File: src/rtl/kcpsm3_irq_pkg.sv
// Shared types and helpers for the KCPSM3 interrupt collector.
package kcpsm3_irq_pkg;

  localparam int NUM_SRC = 5;
  localparam int SRC_W   = 3;
  localparam int CNT_W   = 4;

  typedef enum logic [1:0] {
    IDLE,
    ASSERT,
    HOLDOFF
  } state_e;

  // Lowest set index wins; zero when nothing is set.
  function automatic logic [SRC_W-1:0] prio_enc5(
    input logic [NUM_SRC-1:0] a
  );
    logic [SRC_W-1:0] enc;
    enc = '0;
    for (int i = NUM_SRC - 1; i >= 0; i--) begin
      if (a[i]) enc = SRC_W'(i);
    end
    return enc;
  endfunction

endpackage

File: src/rtl/kcpsm3_irq_collector_sync.sv
// One-bit synchronizer plus falling-edge detector for an active-low request.
module irq_sync_edge #(
  parameter int STAGES = 2
) (
  input  logic clk,
  input  logic rst_n,
  input  logic d_n,
  output logic sync_o,
  output logic fall_o
);

  logic [STAGES-1:0] sync_q, sync_d;
  logic              prev_q, prev_d;
  logic [STAGES:0]   vld_q, vld_d;

  always_comb begin
    sync_d = {sync_q[STAGES-2:0], d_n};
    prev_d = sync_q[STAGES-1];
    vld_d  = {vld_q[STAGES-1:0], 1'b1};
  end

  always_ff @(posedge clk or negedge rst_n) begin
    if (!rst_n) begin
      sync_q <= '1;
      prev_q <= 1'b1;
      vld_q  <= '0;
    end else begin
      sync_q <= sync_d;
      prev_q <= prev_d;
      vld_q  <= vld_d;
    end
  end

  // Edges only count once both compared samples came from the pin,
  // so a line held low across reset is never mistaken for a new edge.
  assign sync_o = sync_q[STAGES-1];
  assign fall_o = vld_q[STAGES] & prev_q & ~sync_q[STAGES-1];

endmodule

File: src/rtl/kcpsm3_irq_collector.sv
// Five-source interrupt collector for KCPSM3: sync, latch, mask, ack, holdoff.
// Define KCPSM3_IRQ_LEVEL_MODE_EN for level-sensitive pending bits.
module kcpsm3_irq_collector
  import kcpsm3_irq_pkg::*;
#(
  parameter int SYNC_STAGES    = 2,
  parameter int HOLDOFF_CYCLES = 4
) (
  input  logic               clk,
  input  logic               rst_n,
  input  logic [NUM_SRC-1:0] req_n,
  input  logic [NUM_SRC-1:0] mask,
  input  logic               clear_we,
  input  logic [NUM_SRC-1:0] clear_data,
  input  logic               interrupt_ack,
  output logic               interrupt,
  output logic [SRC_W-1:0]   src_id,
  output logic [NUM_SRC-1:0] pending
);

  logic [NUM_SRC-1:0] syn, fall;
  logic [NUM_SRC-1:0] active, ack_clr;
  logic [NUM_SRC-1:0] pend_q, pend_d;
  logic [SRC_W-1:0]   src_q, src_d, enc;
  logic [CNT_W-1:0]   cnt_q, cnt_d;
  state_e             state_q, state_d;
  logic               int_q, int_d;
  logic               any;

  for (genvar g = 0; g < NUM_SRC; g++) begin : g_sync
    irq_sync_edge #(
      .STAGES (SYNC_STAGES)
    ) u_sync (
      .clk    (clk),
      .rst_n  (rst_n),
      .d_n    (req_n[g]),
      .sync_o (syn[g]),
      .fall_o (fall[g])
    );
  end

  always_comb begin
    active  = pend_q & mask;
    any     = |active;
    enc     = prio_enc5(active);
    state_d = state_q;
    cnt_d   = cnt_q;
    src_d   = src_q;
    ack_clr = '0;
    unique case (state_q)
      IDLE: begin
        if (any) state_d = ASSERT;
      end
      ASSERT: begin
        if (!any) begin
          state_d = IDLE;
        end else if (interrupt_ack) begin
          src_d   = enc;
          ack_clr = {{(NUM_SRC-1){1'b0}}, 1'b1} << enc;
          cnt_d   = CNT_W'(HOLDOFF_CYCLES);
          state_d = HOLDOFF;
        end
      end
      HOLDOFF: begin
        if (cnt_q != '0) cnt_d = cnt_q - 1'b1;
        if (cnt_q <= CNT_W'(1)) state_d = IDLE;
      end
      default: state_d = IDLE;
    endcase
    int_d = (state_d == ASSERT);
  end

`ifdef KCPSM3_IRQ_LEVEL_MODE_EN
  logic unused_clr;
  assign unused_clr = ^{clear_we, clear_data, ack_clr, fall};

  always_comb begin
    pend_d = ~syn;
  end
`else
  logic unused_syn;
  assign unused_syn = ^syn;

  // Set wins over both software clear and ack clear.
  always_comb begin
    pend_d = pend_q & ~(ack_clr | (clear_we ? clear_data : '0));
    pend_d = pend_d | fall;
  end
`endif

  always_ff @(posedge clk or negedge rst_n) begin
    if (!rst_n) begin
      state_q <= IDLE;
      cnt_q   <= '0;
      src_q   <= '0;
      pend_q  <= '0;
      int_q   <= 1'b0;
    end else begin
      state_q <= state_d;
      cnt_q   <= cnt_d;
      src_q   <= src_d;
      pend_q  <= pend_d;
      int_q   <= int_d;
    end
  end

  assign interrupt = int_q;
  assign src_id    = src_q;
  assign pending   = pend_q;

endmodule
File: config.mk
export PLATFORM = ihp-sg13g2
export DESIGN_NAME = kcpsm3_irq_collector
export DESIGN_NICKNAME = d
export VERILOG_FILES = /design/src/rtl/kcpsm3_irq_pkg.sv /design/src/rtl/kcpsm3_irq_collector_sync.sv /design/src/rtl/kcpsm3_irq_collector.sv
export SDC_FILE = /design/constraint.sdc
export NUM_CORES = 1
export LEC_CHECK = 0
export ABC_CLOCK_PERIOD_IN_PS = 1100
export BUFFER_PORTS_ARGS = -buffer_cell sg13g2_buf_2
export CORE_ASPECT_RATIO = 1.2
export CORE_MARGIN = 17
export CORE_UTILIZATION = 31
export CTS_BUF_LIST = sg13g2_buf_2 sg13g2_buf_4 sg13g2_buf_8
export CTS_CLUSTER_SIZE = 6
export DETAILED_ROUTE_END_ITERATION = 6
export PLACE_DENSITY_LB_ADDON = 0.08
export REMOVE_ABC_BUFFERS = 1
export SLEW_MARGIN = 20
export SYNTH_ARGS = -nofsm -noshare
export SYNTH_HDL_FRONTEND = slang
export SYNTH_HIERARCHICAL = 1
export SYNTH_SLANG_ARGS = --single-unit
export TNS_END_PERCENT = 5
File: constraint.sdc
create_clock -name clk -period 1.1 [get_ports clk]
set_clock_uncertainty 0.2 [all_clocks]
set_input_delay 0.33 -clock clk [delete_from_list [all_inputs] [get_ports clk]]
set_output_delay 0.33 -clock clk [all_outputs]
set_load 0.1 [all_outputs]
==> results.toml, run 1 <==
[sta]
finalSetupViolCount = 0
maxSlewViolCount = 0
drv_fanout = 0
tns_ns = 0
timing.final.crit_share_pct = 99.9
fmax_mhz = 910
worstMarginPinSlew_ns = 0.249
rsz0062_at_grt = "true"
hold_slack_ns = -0.00162
hold_violations = 4
max_slew_margin_pct = 90.1
setup_slack_ns = 0.00138
min_period_ns = 1.10

[critical_path]
crit_path_max_incr_delay_ns = 0.22
cp_max_fo = 4
start_kind = "flip-flop"
cp_slowest_cell = "dfrbpq_2"
cp.required_ns = 0.57
crit_path_end_kind = "output port"
path_delay_family = "flip-flops"
worstPathCellList = "buf_8"
path_buf_inv = 1
worst_ep_arrival_time_ns = 0.57
critical_path_class = "flip-flop to output port"

[pwr]
power_mw = 4.18
cellInternalPower_mw = 3.15
power_switching_mw = 1.02
pwr-share-clk_pct = 15.5
ir_drop_mv = 3.75
power.density_nw_per_um2 = 1060
leakage_nw = 344
switching_share_pct = 24.5
comb_power_share_pct = 24.0
pwr-share-seq_pct = 60.5

[global_route]
antenna_found_initial = 0
grt_pass1_vias = 1162
grt_usage_pct = 3.98
grt_pass1_wl_mm = 7.28
grt_max_degree = 9
gr-total-overflow = 0

[cts]
post-cts-setup-buffers = 0
cts_buffers = 9
worstSkewPairLatency_ns = 0.23
clockRootBuffer = "buf_4"
h-tree-depth = 3
clock_sinks = 44
cts_tree = "done"
path_clk_slew_ns = 0.04
cts_buffer_depth = 2

[final_layout]
nets = 225
drive_above_1_share_pct = 32.2
diodes = 0
syn_to_final_growth_pct = 33.0
finish.utilization_pct = 43.5
finalInstanceArea_um2 = 3940
finalNonFillerCells = 208
n_fill_cell = 550

[worst_hold_path]
worstHoldPathType = "flip-flop to flip-flop"

[floorplan]
core_area_um2 = 9060
initial_utilization_pct = 32.7
io_pins = 28
taps = 0
die_width_um = 123
die_area_um2 = 17400
dieHeight_um = 141
row_count = 27

[placed_design]
dpl.cell_count = 182
dp_hpwl_mm = 3.36
portBuffers = 27
post-place-ws_ns = -0.160
dpl_cell_area_um2 = 3430
routabilityCongestion = 0.489

[synthesis]
syn-cell-area_um2 = 2960
syn_area_per_cell_um2 = 22.6
ys_ff_latch = 44
ys_warn_count = 8
synth_cells = 131
yosysSeqAreaShare_pct = 72.7
synth.distinct_cells = 26

[detailed_routing]
viasPerCell = 5.15
drtIter0Drc = 36
via_count = 1072
drt-total-wl_mm = 4.51
drt_pass1_iterations = 4
wl_per_cell_um = 21.7
drc_errors = 0
ant_nets = 0

[run_status]
status = "complete, but fails checks"
violations = "hold timing"

[run]
max_cap_violations = 0
-- kinds of logic after synthesis --
| family | Yosys count | synth area share, % |
|---|---|---|
| DFF | 44 | 72.7 |
| buffers and inverters | 18 | 3.92 |
| xor gates and xnor gates | 1 | 0.490 |
| muxes | 1 | 0.612 |
| other | 5 | 1.22 |
| AOI/OAI and AO/OA | 21 | 7.52 |
| and+or+nand+nor | 41 | 13.5 |
-- power groups by stage --
stage	Combinational, mW	Sequential [mW]	Clock, mW
5_1_grt	1.07	2.55	0.743
4_1_cts	1.01	2.53	0.673
3_3_place_gp	0.840	2.51	0
2_1_floorplan	0.253	2.84	0
3_5_place_dp	0.843	2.52	0
6_report	1.00	2.53	0.646
-- area by class of cell --
cell class,count,area (µm²),share of cell area [%]
flip-flops and latches,44,2170,55.0
repair buffers,64,813,20.6
multi-input cells,64,657,16.7
clock buffers,9,131,3.31
inverters,18,116,2.94
tie cells,5,36.3,0.920
clock inverters,4,21.8,0.552
-- state kept, by name, summed over array words and instances (netlist names) --
name                  flops
g_sync.u_sync/vld_q      15
g_sync.u_sync/sync_q     10
g_sync.u_sync/prev_q      5
pending                   5
cnt_q                     4
src_id                    3
interrupt                 1
state_q                   1
-- Yosys cell counts --
library cell,count,area share [%]
nor3_2,5,2.8
nand2_2,1,0.37
o21ai_1,2,0.61
tiehi,5,1.2
nand3_1,2,0.61
mux2_1,1,0.61
and2_1,3,0.92
nand2_1,6,1.5
nor2b_1,1,0.31
a21oi_1,9,2.8
a221oi_1,2,0.98
xnor2_1,1,0.49
or2_1,4,1.2
inv_2,10,2.4
nand2b_1,2,0.61
dfrbpq_1,44,73
nand3b_1,2,0.86
nor4_1,1,0.37
a22oi_1,4,1.5
nor3_1,2,0.61
inv_1,8,1.5
and3_1,1,0.43
a21o_1,4,1.7
or3_1,1,0.43
nor2_2,1,0.37
nor2_1,9,2.2
-- worst paths after layout --
path	startpoint	to	slack, ns	depth (start not counted)
min in group asynchronous	rst_n	g_sync[1].u_sync/sync_q[0]	0.10	1
max	pending[3]	pending[3]	0.001	1
min reg2reg	g_sync[2].u_sync/sync_q[0]	g_sync[2].u_sync/sync_q[1]	-0.002	0
max in group asynchronous	rst_n	g_sync[3].u_sync/prev_q	0.29	2
min	g_sync[2].u_sync/sync_q[0]	g_sync[2].u_sync/sync_q[1]	-0.002	0
max reg2reg	pending[3]	src_id[0]	0.03	4
-- cell usage in the layout (no fill, tap or decap) --
cell type and count:
nand2b_1 2, nand2_1 6, buf_4 11, a221oi_1 2, dfrbpq_2 8, dlygate4sd3_1 13
nor3_1 2, nor2_2 1, nor4_1 1, o21ai_1 2, buf_1 18, dfrbpq_1 36
nand3b_1 2, buf_2 20, nor2b_1 1, tiehi 5, and3_1 1, nor2_1 9
xnor2_1 1, or2_1 4, a21o_1 4, or3_1 1, nand3_1 2, and2_1 3
a21oi_1 9, inv_1 12, mux2_1 1, nand2_2 1, buf_8 11, inv_2 10
a22oi_1 4, nor3_2 5
-- per-layer routing --
metal	GRT usage, %	vias up	wire length [µm]
Metal2	10.3	453	2490
Metal3	6.04	10	1960
Metal5	0	-	0
Metal4	0.166	0	64
Metal1	-	609	-
-- what timing repair did --
item | 4_1_cts | 5_1_grt
endpoints found under the setup margin | 9 | 16
hold buffers | 12 | 1
pin swaps | 0 | 2
endpoints found under the hold margin | 12 | 1
gates resized for setup | 25 | 1
Note: power is estimated with default switching activity, not from simulation.
==> run 2: changes to the inputs <==
Settings changed: CORE_UTILIZATION 31 to 45.
==> results.toml, run 2 (same netlist as run 1, synthesis figures left out) <==
[run_status]
status = "complete, but fails checks"
violations = "hold timing, setup timing"

[sta]
drv_fanout = 0
fmax_mhz = 906
hold_violations = 4
hold_slack_ns = -0.00389
worstMarginPinSlew_ns = 0.208
tns_ns = -0.00418
maxSlewViolCount = 0
timing.final.crit_share_pct = 100
finalSetupViolCount = 1
setup_slack_ns = -0.00418
rsz0062_at_grt = "true"
max_slew_margin_pct = 91.7
min_period_ns = 1.10

[final_layout]
diodes = 0
finalInstanceArea_um2 = 3890
top_regs = "g_sync.u_sync/vld_q: 15 flops, g_sync.u_sync/sync_q: 10 flops"
finalNonFillerCells = 205
drive_above_1_share_pct = 33.7
top_register = "g_sync.u_sync/vld_q"
largest_reg_flops = 15
syn_to_final_growth_pct = 31.2
nets = 222
mostFrequentLayoutCells = "36 x dfrbpq_1, 23 x buf_2, 16 x buf_1"
final_common_cell = "dfrbpq_1"
finish.utilization_pct = 60.9
n_fill_cell = 328

[floorplan]
dieHeight_um = 123
core_area_um2 = 6380
taps = 0
io_pins = 28
die_width_um = 108
row_count = 23
die_area_um2 = 13300
initial_utilization_pct = 46.4

[pwr]
cellInternalPower_mw = 3.14
power_switching_mw = 1.04
power.density_nw_per_um2 = 1080
ir_drop_mv = 29.7
pwr-share-seq_pct = 60.6
pwr-share-clk_pct = 15.8
switching_share_pct = 24.9
comb_power_share_pct = 23.6
leakage_nw = 184
power_mw = 4.19

[critical_path]
cp.required_ns = 0.57
rrSetupSlack_ns = 0.03
crit_path_max_incr_delay_ns = 0.22
cp_slowest_cell = "dfrbpq_2"
path_delay_family = "flip-flops"
cp_max_fo = 6
worst_ep_arrival_time_ns = 0.57
critical_path_class = "flip-flop to output port"
worstPathCellList = "buf_8"
crit_path_end_kind = "output port"
path_buf_inv = 1
start_kind = "flip-flop"

[cts]
h-tree-depth = 3
path_clk_slew_ns = 0.04
cts_tree = "done"
clockRootBuffer = "buf_4"
clock_sinks = 44
worstSkewPairLatency_ns = 0.23
cts_buffer_depth = 2
cts_buffers = 9

[placed_design]
dpl_cell_area_um2 = 3370
portBuffers = 27
post-place-ws_ns = -0.143
routabilityCongestion = 0.510
dp_hpwl_mm = 3.19
dpl.cell_count = 179

[global_route]
gr-total-overflow = 0
grt_usage_pct = 5.22
grt_pass1_wl_mm = 7.34
grt_pass1_vias = 1143
grt_max_degree = 9
antenna_found_initial = 0

[detailed_routing]
wl_metal2_mm = 2.67
drt-total-wl_mm = 4.50
ant_nets = 0
wl_per_cell_um = 22.0
drtIter0Drc = 43
highest_layer = "Metal4"
drc_errors = 0
viasPerCell = 5.47
drt_pass1_iterations = 4
wl_metal3_mm = 1.77
dr_wl_metal4_um = 66
via_count = 1121

[worst_hold_path]
worstHoldPathType = "flip-flop to flip-flop"

[run]
max_cap_violations = 0
[run 2: cell types whose count changed in the layout (fill, tap and decap cells not counted), sizes merged]
| cell | change |
|---|---|
| buf | -2 |
| dlygate4sd3 | -1 |
[run 2: layer usage]
layer   up-vias  GRT usage (%)
Metal1      602              -
Metal2      503           15.2
Metal3       16           6.83
Metal4        0              0
Metal5        -              0
[run 2: final timing paths]
path                                                 from                        end  cells past startpoint
worst max-delay path                            interrupt                  interrupt                      1
worst max register to register                  interrupt                   cnt_q[2]                      5
max in group asynchronous                           rst_n                   cnt_q[3]                      2
min in group asynchronous                           rst_n    g_sync[1].u_sync/prev_q                      2
worst min-delay path            g_sync[0].u_sync/vld_q[0]  g_sync[0].u_sync/vld_q[1]                      0
worst min register to register  g_sync[0].u_sync/vld_q[0]  g_sync[0].u_sync/vld_q[1]                      0
[run 2: area by class of cell]
cell class / count / area (µm²) / share of cell area (%)
Tie cell: 5 / 36.3 / 0.933
Sequential cell: 44 / 2170 / 55.8
Timing Repair Buffer: 61 / 748 / 19.2
Inverter: 18 / 116 / 2.99
Clock buffer: 9 / 131 / 3.36
Multi-Input combinational cell: 64 / 666 / 17.1
Clock inverter: 4 / 21.8 / 0.560
[run 2: timing repair]
| item | 4_1_cts | 5_1_grt |
|---|---|---|
| hold buffers | 12 | 0 |
| setup buffers | 0 | 1 |
| gates resized for setup | 26 | 4 |
| endpoints found under the hold margin | 12 | 0 |
| setup endpoints to repair | 9 | 16 |
| pin swaps | 0 | 3 |
[run 2: power groups by stage]
stage / clock (mW) / combinational (mW) / sequential [mW]
2_1_floorplan: 0 / 0.253 / 2.84
3_3_place_gp: 0 / 0.801 / 2.52
3_5_place_dp: 0 / 0.810 / 2.53
4_1_cts: 0.682 / 0.974 / 2.54
5_1_grt: 0.740 / 1.04 / 2.56
6_report: 0.661 / 0.987 / 2.54
